[src/rtl/mem_arbiter_pkg.sv]
// mem_arbiter_pkg: shared widths, timeout default, sequencer state
// and owner encoding for the memory port arbiter.
package mem_arbiter_pkg;

    localparam int PADDR       = 18;
    localparam int WORD        = 36;
    localparam int MEM_TIMEOUT = 15;

    typedef enum logic [1:0] {
        ST_IDLE  = 2'd0,
        ST_ISSUE = 2'd1,
        ST_BUSY  = 2'd2,
        ST_DONE  = 2'd3
    } state_t;

    typedef enum logic {
        OWN_CPU = 1'b0,
        OWN_DMA = 1'b1
    } owner_t;

endpackage

[src/rtl/mem_arbiter_if.sv]
// mem_arbiter_if: one requester port of the memory arbiter.
// master = requester (CPU or DMA), slave = arbiter.
interface mem_arbiter_if;
    import mem_arbiter_pkg::*;

    logic             req;
    logic             write;
    logic [PADDR-1:0] addr;
    logic [WORD-1:0]  wdata;
    logic [WORD-1:0]  rdata;
    logic             ack;
    logic             nxm;

    modport master (
        output req, write, addr, wdata,
        input  rdata, ack, nxm
    );

    modport slave (
        input  req, write, addr, wdata,
        output rdata, ack, nxm
    );

endinterface

[src/rtl/mem_arbiter_rr_pick2.sv]
// rr_pick2: combinational two-way round-robin picker.
// grant is the winning port index; on contention the port not in last wins.
module rr_pick2 (
    input  logic [1:0] req,
    input  logic       last,
    output logic       grant,
    output logic       valid
);

    // Choose a winner among the active requests
    always_comb begin
        grant = 1'b0;
        valid = |req;
        unique case (1'b1)
            (req == 2'b11): grant = ~last;
            (req == 2'b10): grant = 1'b1;
            default:        grant = 1'b0;
        endcase
    end

endmodule

[src/rtl/mem_arbiter.sv]
// mem_arbiter: shares one memory port between CPU and DMA, issuing one-cycle
// strobes, returning data/ack to the winner and flagging NXM on timeout.
module mem_arbiter
    import mem_arbiter_pkg::*;
#(
    parameter int TIMEOUT = MEM_TIMEOUT
) (
    input  logic             clk,
    input  logic             reset,
    mem_arbiter_if.slave     cpu,
    mem_arbiter_if.slave     dma,
    output logic [PADDR-1:0] mem_addr,
    output logic [WORD-1:0]  mem_write_data,
    output logic             mem_read,
    output logic             mem_write,
    input  logic [WORD-1:0]  mem_read_data,
    input  logic             read_ack,
    input  logic             write_ack
);

    localparam logic [7:0] TO_LAST = 8'(TIMEOUT - 1);
    localparam logic [7:0] CNT_MAX = 8'hFF;

    state_t           r_state, w_state;
    owner_t           r_owner, w_owner;
    logic             r_last, w_last;
    logic             r_write, w_write;
    logic [PADDR-1:0] r_addr, w_addr;
    logic [WORD-1:0]  r_wdata, w_wdata;
    logic [7:0]       r_cnt, w_cnt;
    logic             r_mem_read, w_mem_read;
    logic             r_mem_write, w_mem_write;
    logic             r_cpu_ack, w_cpu_ack;
    logic             r_cpu_nxm, w_cpu_nxm;
    logic [WORD-1:0]  r_cpu_rdata, w_cpu_rdata;
    logic             r_dma_ack, w_dma_ack;
    logic             r_dma_nxm, w_dma_nxm;
    logic [WORD-1:0]  r_dma_rdata, w_dma_rdata;

    logic             w_pick;
    logic             w_valid;
    logic             w_hit;
    logic             w_fin;
    logic             w_tmo;
    logic [WORD-1:0]  w_res;

    rr_pick2 u_pick (
        .req   ({dma.req, cpu.req}),
        .last  (r_last),
        .grant (w_pick),
        .valid (w_valid)
    );

    // Sequencer next state and next registered outputs
    always_comb begin
        w_state     = r_state;
        w_owner     = r_owner;
        w_last      = r_last;
        w_write     = r_write;
        w_addr      = r_addr;
        w_wdata     = r_wdata;
        w_cnt       = r_cnt;
        w_mem_read  = 1'b0;
        w_mem_write = 1'b0;
        w_cpu_ack   = 1'b0;
        w_cpu_nxm   = 1'b0;
        w_cpu_rdata = r_cpu_rdata;
        w_dma_ack   = 1'b0;
        w_dma_nxm   = 1'b0;
        w_dma_rdata = r_dma_rdata;
        w_fin       = 1'b0;
        w_tmo       = 1'b0;
        w_hit       = r_write ? write_ack : read_ack;
        unique case (r_state)
            ST_IDLE: begin
                if (w_valid) begin
                    w_owner     = owner_t'(w_pick);
                    w_last      = w_pick;
                    w_write     = w_pick ? dma.write : cpu.write;
                    w_addr      = w_pick ? dma.addr  : cpu.addr;
                    w_wdata     = w_pick ? dma.wdata : cpu.wdata;
                    w_mem_read  = ~w_write;
                    w_mem_write = w_write;
                    w_state     = ST_ISSUE;
                end
            end
            ST_ISSUE: begin
                w_cnt   = '0;
                w_state = ST_BUSY;
            end
            ST_BUSY: begin
                if (r_cnt != CNT_MAX) begin
                    w_cnt = r_cnt + 8'd1;
                end
                if (w_hit) begin
                    w_fin   = 1'b1;
                    w_state = ST_DONE;
                end else if (r_cnt >= TO_LAST) begin
                    w_fin   = 1'b1;
                    w_tmo   = 1'b1;
                    w_state = ST_DONE;
                end
            end
            ST_DONE: begin
                w_state = ST_IDLE;
            end
            default: begin
                w_state = ST_IDLE;
            end
        endcase
        w_res = w_tmo ? '0 : mem_read_data;
        if (w_fin && r_owner == OWN_CPU) begin
            w_cpu_ack = 1'b1;
            w_cpu_nxm = w_tmo;
            if (w_tmo || !r_write) begin
                w_cpu_rdata = w_res;
            end
        end
        if (w_fin && r_owner == OWN_DMA) begin
            w_dma_ack = 1'b1;
            w_dma_nxm = w_tmo;
            if (w_tmo || !r_write) begin
                w_dma_rdata = w_res;
            end
        end
    end

    // State and output registers; reset aborts any transaction silently
    always_ff @(posedge clk or posedge reset) begin
        if (reset) begin
            r_state     <= ST_IDLE;
            r_owner     <= OWN_CPU;
            r_last      <= 1'b1;
            r_write     <= 1'b0;
            r_addr      <= '0;
            r_wdata     <= '0;
            r_cnt       <= '0;
            r_mem_read  <= 1'b0;
            r_mem_write <= 1'b0;
            r_cpu_ack   <= 1'b0;
            r_cpu_nxm   <= 1'b0;
            r_cpu_rdata <= '0;
            r_dma_ack   <= 1'b0;
            r_dma_nxm   <= 1'b0;
            r_dma_rdata <= '0;
        end else begin
            r_state     <= w_state;
            r_owner     <= w_owner;
            r_last      <= w_last;
            r_write     <= w_write;
            r_addr      <= w_addr;
            r_wdata     <= w_wdata;
            r_cnt       <= w_cnt;
            r_mem_read  <= w_mem_read;
            r_mem_write <= w_mem_write;
            r_cpu_ack   <= w_cpu_ack;
            r_cpu_nxm   <= w_cpu_nxm;
            r_cpu_rdata <= w_cpu_rdata;
            r_dma_ack   <= w_dma_ack;
            r_dma_nxm   <= w_dma_nxm;
            r_dma_rdata <= w_dma_rdata;
        end
    end

    assign mem_addr       = r_addr;
    assign mem_write_data = r_wdata;
    assign mem_read       = r_mem_read;
    assign mem_write      = r_mem_write;
    assign cpu.ack        = r_cpu_ack;
    assign cpu.nxm        = r_cpu_nxm;
    assign cpu.rdata      = r_cpu_rdata;
    assign dma.ack        = r_dma_ack;
    assign dma.nxm        = r_dma_nxm;
    assign dma.rdata      = r_dma_rdata;

endmodule
[src/flat_wrapper.sv]
// flat-port wrapper written by rule: the top's interface ports become plain ports
module mem_arbiter_flat import mem_arbiter_pkg::*;
#(
    parameter int TIMEOUT = MEM_TIMEOUT
)
  (clk, reset, mem_addr, mem_write_data, mem_read, mem_write, mem_read_data, read_ack, write_ack, cpu_req, cpu_write, cpu_addr, cpu_wdata, cpu_rdata, cpu_ack, cpu_nxm, dma_req, dma_write, dma_addr, dma_wdata, dma_rdata, dma_ack, dma_nxm);
  mem_arbiter_if cpu_i ();
  mem_arbiter_if dma_i ();
  input  logic clk;
  input  logic reset;
  output logic [PADDR-1:0] mem_addr;
  output logic [WORD-1:0] mem_write_data;
  output logic mem_read;
  output logic mem_write;
  input  logic [WORD-1:0] mem_read_data;
  input  logic read_ack;
  input  logic write_ack;
  input wire logic [$bits(cpu_i.req)-1:0] cpu_req;
  input wire logic [$bits(cpu_i.write)-1:0] cpu_write;
  input wire logic [$bits(cpu_i.addr)-1:0] cpu_addr;
  input wire logic [$bits(cpu_i.wdata)-1:0] cpu_wdata;
  output wire logic [$bits(cpu_i.rdata)-1:0] cpu_rdata;
  output wire logic [$bits(cpu_i.ack)-1:0] cpu_ack;
  output wire logic [$bits(cpu_i.nxm)-1:0] cpu_nxm;
  input wire logic [$bits(dma_i.req)-1:0] dma_req;
  input wire logic [$bits(dma_i.write)-1:0] dma_write;
  input wire logic [$bits(dma_i.addr)-1:0] dma_addr;
  input wire logic [$bits(dma_i.wdata)-1:0] dma_wdata;
  output wire logic [$bits(dma_i.rdata)-1:0] dma_rdata;
  output wire logic [$bits(dma_i.ack)-1:0] dma_ack;
  output wire logic [$bits(dma_i.nxm)-1:0] dma_nxm;
  assign cpu_i.req = cpu_req;
  assign cpu_i.write = cpu_write;
  assign cpu_i.addr = cpu_addr;
  assign cpu_i.wdata = cpu_wdata;
  assign cpu_rdata = cpu_i.rdata;
  assign cpu_ack = cpu_i.ack;
  assign cpu_nxm = cpu_i.nxm;
  assign dma_i.req = dma_req;
  assign dma_i.write = dma_write;
  assign dma_i.addr = dma_addr;
  assign dma_i.wdata = dma_wdata;
  assign dma_rdata = dma_i.rdata;
  assign dma_ack = dma_i.ack;
  assign dma_nxm = dma_i.nxm;
  mem_arbiter #(.TIMEOUT(TIMEOUT)) u_core (.clk(clk), .reset(reset), .cpu(cpu_i), .dma(dma_i), .mem_addr(mem_addr), .mem_write_data(mem_write_data), .mem_read(mem_read), .mem_write(mem_write), .mem_read_data(mem_read_data), .read_ack(read_ack), .write_ack(write_ack));
endmodule
[config.mk]
export PLATFORM = ihp-sg13g2
export DESIGN_NAME = mem_arbiter_flat
export DESIGN_NICKNAME = d
export VERILOG_FILES = /design/src/rtl/mem_arbiter_pkg.sv /design/src/rtl/mem_arbiter_if.sv /design/src/rtl/mem_arbiter_rr_pick2.sv /design/src/rtl/mem_arbiter.sv /design/src/flat_wrapper.sv
export SDC_FILE = /design/constraint.sdc
export NUM_CORES = 1
export LEC_CHECK = 0
export BUFFER_PORTS_ARGS = -buffer_cell sg13g2_buf_2
export CAP_MARGIN = 20
export CORE_MARGIN = 24
export CORE_UTILIZATION = 54
export DETAILED_ROUTE_END_ITERATION = 6
export GPL_TIMING_DRIVEN = 0
export PLACE_DENSITY = 0.94
export SYNTH_ARGS = -nofsm -noshare
export SYNTH_HDL_FRONTEND = slang
export SYNTH_SLANG_ARGS = --single-unit
[constraint.sdc]
create_clock -name clk -period 5.9 [get_ports clk]
set_clock_uncertainty 0.2 [all_clocks]
set_input_delay 0.295 -clock clk [delete_from_list [all_inputs] [get_ports clk]]
set_output_delay 0.295 -clock clk [all_outputs]
set_load 0.1 [all_outputs]
==> results of run 1 <==
worst min path at each step:
stage,endpoint,slack (ps),depth (start not counted)
final,u_core.mem_write,70,3
after global routing,u_core.mem_write,40,3
after CTS,u_core.mem_write,40,3
after detailed placement,u_core.r_last,80,2
after global placement,u_core.r_last,80,2
after floorplan,u_core.r_last,60,2
power groups by stage:
stage	combinational, W	sequential (W)	clock [W]
after global placement	0.00243	0.00210	0
after CTS	0.00285	0.00211	0.00117
final	0.00301	0.00216	0.00121
after floorplan	0.000523	0.00348	0
after detailed placement	0.00253	0.00210	0
after global routing	0.00309	0.00218	0.00125
critical path, cell delays in order, from the launching register on:
cell and delay [ps]:
dfrbpq_1 200, buf_8 90, nor2_1 120, and3_1 160, buf_4 90, buf_1 210, buf_1 220, buf_1 240
a22oi_1 160, o21ai_1 110, dlygate4sd3_1 430
stage by stage:
step	power [W]	setup slack (ps)	area (um2)	util	hold WS (ps)
2_1_floorplan	0.00401	2720	11900	-	63.8
3_3_place_gp	0.00453	1860	14500	0.680	78.5
3_5_place_dp	0.00462	3660	15000	0.705	81.0
4_1_cts	0.00614	3610	19000	0.891	35.6
5_1_grt	0.00652	3440	19000	0.891	38.2
6_report	0.00638	3530	19000	0.891	69.7
routing by layer:
metal   wire, um  share of wire  GRT usage  up-vias
Metal1         -              -          -     3409
Metal2     23700           0.46      0.450     4082
Metal3     19000           0.37      0.225      931
Metal4      8890           0.17     0.0590       60
Metal5       348         0.0067    0.00144        -
what timing repair did:
item	4_1_cts	5_1_grt
endpoints found under the hold margin	127	0
endpoints found under the setup margin	0	0
hold buffers	146	0
cell usage after synthesis, types with 2 or more instances:
cell type	number	area [um2]
nand2_1	12	87.1
dfrbpq_1	145	7100
a221oi_1	40	581
and2_1	41	372
and3_1	2	25.4
buf_8	7	165
buf_1	15	109
buf_2	10	90.7
nand2b_1	5	45.4
a21oi_2	2	29.0
buf_4	16	232
nor3_1	4	36.3
buf_16	3	136
nor2b_1	2	18.1
nand3_1	3	27.2
a21o_1	74	940
nor2_1	12	87.1
a21oi_1	8	72.6
inv_1	97	528
o21ai_1	58	526
a22oi_1	54	586
mux2_1	3	54.4
sequential cells by signal, summed over array words and instances, names as in the netlist:
register               flops
u_core.mem_addr           18
u_core.r_owner             1
u_core.r_last              1
u_core.r_state             2
u_core.mem_write_data     36
u_core.r_cnt               8
u_core.mem_write           1
u_core.dma.ack             1
u_core.r_write             1
u_core.dma.rdata          36
u_core.cpu.ack             1
u_core.cpu.rdata          36
u_core.cpu.nxm             1
u_core.dma.nxm             1
u_core.mem_read            1
layout make-up:
class                      instances  area, um2
inverter                          97        528
clock inverter                    15       81.6
buffer                            51        733
multi-input combinational        324       3550
clock buffer                      49       1500
timing repair buffer             503       5490
fill                             487       2320
sequential                       145       7100
cells by family after synthesis:
family                 after synthesis
buffers and inverters              148
and+or+nand+nor                     85
muxes                                3
DFF                                145
AOI/OAI and AO/OA                  236
==> metrics.md, run 1 <==
| Metric | Value |
|---|---|
| Post-cts resize count | 0 |
| Reg2Reg Depth | 10 |
| Clk network pwr share | 0.190 |
| Clock slew seen by the registers of the worst setup and hold paths | 30 ps |
| Count of unique library cells instantiated by Yosys | 26 |
| Hold Crit Start | dma_write |
| Placed cells | 974 |
| Die X | 197 um |
| Commonest non-fill, non-tap cell in the layout | buf_2 |
| Combinational power share | 0.472 |
| Startpoint types | flip-flop |
| TritonCTS clock tree | built |
| Post-CTS Setup Bufs | 0 |
| Std-Cell Rows | 38 |
| Max-fanout violation count | 1 |
| Antenna-violating nets left | 0 |
| Worst flop-to-flop path startpoint | u_core.r_state[0] |
| RSZ-0062 raised after global routing | no |
| Via count | 8482 |
| Worst-path fanout max | 8 |
| FF+latch count, synth | 145 |
| Global route overflow | 0 |
| Crit path arrival time | 2420 ps |
| CP Capture Type | flip-flop |
| Status | complete, but fails checks |
| WL final | 52000 um |
| Sw frac | 0.435 |
| IO Pins | 284 |
| Post-synthesis compound-gate area fraction | 0.230 |
| Xor/xnor cell area share of the yosys netlist | 0 |
| GRT Util Overall | 0.176 |
| Minimum clock period | 2370 ps |
| Core Region | 0.0213 mm2 |
| Worst Setup EP | u_core.mem_addr[16] |
| DP HPWL | 28100 um |
| Seq pwr share | 0.339 |
| Max-Cap Viols | 0 |
| Drt wl/cell | 43.9 um |
| Max frequency | 0.422 GHz |
| Latest clock arrival within the worst-skew pair | 370 ps |
| Register area share after synthesis | 0.596 |
| Worst r2r dst | u_core.mem_addr[16] |
| Largest family of logic cells by synthesized area | compound AO/OA/AOI/OAI gates |
| Slew headroom | 0.843 |
| Number of remaining DRC errors | 0 |
| Period utilisation layout | 0.401 |
| Largest net degree at the start of global routing | 17 |
| CTS H-tree depth | 5 |
| Syn. warnings | 1 |
| Multiplexer area fraction after synthesis | 0.00457 |
| VDD IR max | 0.00319 V |
| Failing checks | fanout limit |
| Slew @ Worst Pin | 393 ps |
| Mapped Area | 0.0119 mm2 |
| Die Ht | 197 um |
| IO Port Bufs | 283 |
| Syn Area/Cell | 19.3 um2 |
| P&R area growth vs syn | 59.4% |
| Power per Cell Area | 336 mW/mm2 |
| Synth Flop Type | dfrbpq_1 |
| Lkg Pwr | 391 nW |
| Final Max Tran Viols | 0 |
| Mapped Cells | 617 |
| RD Place Congestion | 0.640 |
| # diodes | 0 |
| Post-Syn Nets | 769 |
| Setup_tns | 0 ps |
| Int Pwr | 0.00361 W |
| R2r setup slk | 3530 ps |
| First-pass DRT Iterations | 5 |
| Initial antenna violation count | 0 |
| CP Data Required Time | 5950 ps |
| Switch Pwr | 0.00277 W |
| Final Hold Viols | 0 |
| Clk buf depth | 3 |
| CTS Buf Count | 49 |
| Post-route insts no fill | 1184 |
| Starting density of the core | 0.559 |
| NumNets Final | 1323 |
| Clk root buf | buf_8 |
| Clk sinks | 145 |
| Num tapcells | 0 |
| Final setup viols | 0 |
| Critical path class | flip-flop to flip-flop |
| Hold WC Path Type | input port to flip-flop |
| Vias in the first global route | 8085 |
| Die Area | 0.0386 mm2 |
| First-pass GRT wire length | 73100 um |
| Vias per Instance | 7.16 |
| Drt initial violations | 1298 |
| Simple-Gate Fraction of Synth Area | 0.0637 |
| CP startpoint | u_core.r_state[0] |
| Share of cells above drive strength 1 | 0.314 |
| Most frequent cells in the layout | buf_2, dlygate4sd3_1, dfrbpq_1 |
(Power assumes the default switching activity.)
==> inputs of run 2 (changes only) <==
--- a/config.mk
+++ b/config.mk
@@ -8,10 +8,10 @@
 export BUFFER_PORTS_ARGS = -buffer_cell sg13g2_buf_2
 export CAP_MARGIN = 20
 export CORE_MARGIN = 24
-export CORE_UTILIZATION = 54
+export CORE_UTILIZATION = 50
 export DETAILED_ROUTE_END_ITERATION = 6
 export GPL_TIMING_DRIVEN = 0
-export PLACE_DENSITY = 0.94
+export PLACE_DENSITY = 0.88
 export SYNTH_ARGS = -nofsm -noshare
 export SYNTH_HDL_FRONTEND = slang
 export SYNTH_SLANG_ARGS = --single-unit
==> constraint.sdc (replaced) <==
create_clock -name clk -period 2.2 [get_ports clk]
set_clock_uncertainty 0.2 [all_clocks]
set_input_delay 0.11 -clock clk [delete_from_list [all_inputs] [get_ports clk]]
set_output_delay 0.11 -clock clk [all_outputs]
set_load 0.1 [all_outputs]
==> metrics.md, run 2 (synthesized netlist as in run 1, its figures left out) <==
| Metric | Value |
|---|---|
| R2r setup slk | 90 ps (was 3530 ps) |
| Antenna-violating nets left | 0 (unchanged) |
| Share of cells above drive strength 1 | 0.321 (was 0.314) |
| Period utilisation layout | 0.958 (was 0.401) |
| Worst flop-to-flop path startpoint | u_core.r_state[0] (unchanged) |
| Multi-input logic area | 0.00355 mm2 (unchanged) |
| Power per Cell Area | 887 mW/mm2 (was 336 mW/mm2) |
| Minimum clock period | 2110 ps (was 2370 ps) |
| FF+latch area | 0.00710 mm2 (unchanged) |
| Die X | 202 um (was 197 um) |
| Final Hold Viols | 0 (unchanged) |
| Startpoint types | flip-flop (unchanged) |
| First-pass GRT wire length | 68600 um (was 73100 um) |
| Failing checks | fanout limit (unchanged) |
| Num tapcells | 0 (unchanged) |
| Commonest non-fill, non-tap cell in the layout | buf_2 (unchanged) |
| Final setup viols | 0 (unchanged) |
| Hold Crit Start | cpu_req (was dma_write) |
| First-pass DRT Iterations | 5 (unchanged) |
| Reg2Reg Depth | 10 (unchanged) |
| Die Ht | 202 um (was 197 um) |
| Final worst slack | 93.4 ps (was 3530 ps) |
| Max-fanout violation count | 1 (unchanged) |
| Number of remaining DRC errors | 0 (unchanged) |
| Max frequency | 0.475 GHz (was 0.422 GHz) |
| Worst r2r dst | u_core.mem_write_data[1] (was u_core.mem_addr[16]) |
| Critical Path Slowest Stage Cell | dlygate4sd3_1 (unchanged) |
| RSZ-0062 raised after global routing | no (unchanged) |
| Via count | 8048 (was 8482) |
| Placement Setup Slack | 135 ps (was 3660 ps) |
| IO Pins | 284 (unchanged) |
| CP Capture Type | flip-flop (unchanged) |
| Post-CTS Setup Bufs | 0 (unchanged) |
| Slew @ Worst Pin | 367 ps (was 393 ps) |
| Fill count | 699 (was 487) |
| CP Data Required Time | 2240 ps (was 5950 ps) |
| NumNets Final | 1326 (was 1323) |
| Placed cells | 973 (was 974) |
| Largest stage delay, worst path | 440 ps (was 430 ps) |
| Die Area | 0.0409 mm2 (was 0.0386 mm2) |
| TritonCTS clock tree | built (unchanged) |
| Global route overflow | 0 (unchanged) |
| Drt wl/cell | 40.9 um (was 43.9 um) |
| Setup_tns | 0 ps (unchanged) |
| CP delay by family, top | buffers and inverters (unchanged) |
| # diodes | 0 (unchanged) |
| Post-route insts no fill | 1187 (was 1184) |
| Starting density of the core | 0.511 (was 0.559) |
| WHS Endpoint | u_core.r_last (was u_core.mem_write) |
| Clk buf depth | 3 (unchanged) |
| Max-Cap Viols | 0 (unchanged) |
| Worst Hold Depth | 6 (was 3) |
| DP HPWL | 27800 um (was 28100 um) |
| Largest net degree at the start of global routing | 17 (unchanged) |
| Vias in the first global route | 7818 (was 8085) |
| P&R area growth vs syn | 60.0% (was 59.4%) |
| GRT Util Overall | 0.153 (was 0.176) |
| Hold WC Path Type | input port to flip-flop (unchanged) |
| VDD IR max | 0.0148 V (was 0.00319 V) |
| Cell seen most often among critical-path stages | buf_1 (unchanged) |
| CTS H-tree depth | 5 (unchanged) |
| Latest clock arrival within the worst-skew pair | 360 ps (was 370 ps) |
| Final Max Tran Viols | 0 (unchanged) |
| Crit path arrival time | 2150 ps (was 2420 ps) |
| Lkg Pwr | 500 nW (was 391 nW) |
| Worst hold margin | 63.6 ps (was 69.7 ps) |
| Vias per Instance | 6.78 (was 7.16) |
| Initial antenna violation count | 0 (unchanged) |
| Drt initial violations | 983 (was 1298) |
| RD Place Congestion | 0.642 (was 0.640) |
| Clk root buf | buf_8 (unchanged) |
| WL final | 48500 um (was 52000 um) |
| Most frequent cells in the layout | buf_2, dlygate4sd3_1, dfrbpq_1 (unchanged) |
| Status | complete, but fails checks (unchanged) |
| Clk sinks | 145 (unchanged) |
| Crit-path cells | buf_8, nor2_1, and3_1, buf_4, buf_2, buf_1, buf_1, a22oi_1, o21ai_1, dlygate4sd3_1 (was buf_8, nor2_1, and3_1, buf_4, buf_1, buf_1, buf_1, a22oi_1, o21ai_1, dlygate4sd3_1) |
| Critical path class | flip-flop to flip-flop (unchanged) |
| Core Region | 0.0233 mm2 (was 0.0213 mm2) |
| CTS Buf Count | 49 (unchanged) |
| Slew headroom | 0.854 (was 0.843) |
| Worst-path fanout max | 8 (unchanged) |
| Std-Cell Rows | 40 (was 38) |
| CP bufs+invs | 6 (unchanged) |
| Clock slew seen by the registers of the worst setup and hold paths | 30 ps (about the same) |
| IO Port Bufs | 283 (unchanged) |
-- run 2: changes by cell type in the layout (fill, tap and decap cells not counted), sizes merged --
cell         delta
buf             -1
dlygate4sd3     +4
-- run 2: worst max-delay path by stage --
| stage | start | end | slack, ps | cells after the start |
|---|---|---|---|---|
| floorplan | reset | u_core.cpu.ack | 420 | 1 |
| global placement | reset | u_core.dma.rdata[27] | -140 | 2 |
| detailed placement | u_core.r_state[0] | u_core.dma.rdata[3] | 130 | 12 |
| CTS | u_core.r_state[0] | u_core.mem_write_data[7] | 130 | 10 |
| global route | u_core.r_state[1] | u_core.mem_write_data[1] | 20 | 11 |
| finish | u_core.r_state[0] | u_core.mem_write_data[1] | 90 | 10 |
-- run 2: routing by layer --
metal | part of all wire | vias up | wire length, um | global-route usage
Metal3 | 0.38 | 739 | 18500 | 0.206
Metal2 | 0.48 | 3868 | 23300 | 0.391
Metal4 | 0.13 | 44 | 6510 | 0.0401
Metal5 | 0.0050 | - | 245 | 0.0000840
Metal1 | - | 3397 | - | -
-- run 2: through the flow --
step | total power, W | util | area, um2
floorplan | 0.0107 | - | 11900
detailed placement | 0.0124 | 0.644 | 15000
CTS | 0.0164 | 0.818 | 19000
finish | 0.0169 | 0.818 | 19100
global route | 0.0173 | 0.818 | 19100
global placement | 0.0121 | 0.622 | 14500
-- run 2: worst register-to-register path, stage delays in order (launching register included) --
cell	delay, ps
dfrbpq_1	180
buf_8	80
nor2_1	120
and3_1	170
buf_4	100
buf_2	140
buf_1	170
buf_1	210
a22oi_1	100
o21ai_1	70
dlygate4sd3_1	440
-- run 2: final cells by class --
cell class              instances  share of cell area
inverters                      97              0.0278
multi-input cells             324               0.186
clock inverters                15             0.00428
clock buffers                  49              0.0789
plain buffers                  51              0.0385
flip-flops and latches        145               0.373
repair buffers                506               0.292
-- run 2: where the power goes --
part	switching, W	internal, W	total (W)
combinational	0.00568	0.00230	0.00797
sequential	0.000518	0.00522	0.00574
clock	0.00101	0.00218	0.00319
total	0.00721	0.00970	0.0169
-- run 2: what timing repair did --
action / in CTS / in global routing
resized for setup: 0 / 8
hold buffers: 150 / 0
endpoints found under the setup margin: 0 / 34
endpoints found under the hold margin: 135 / 0
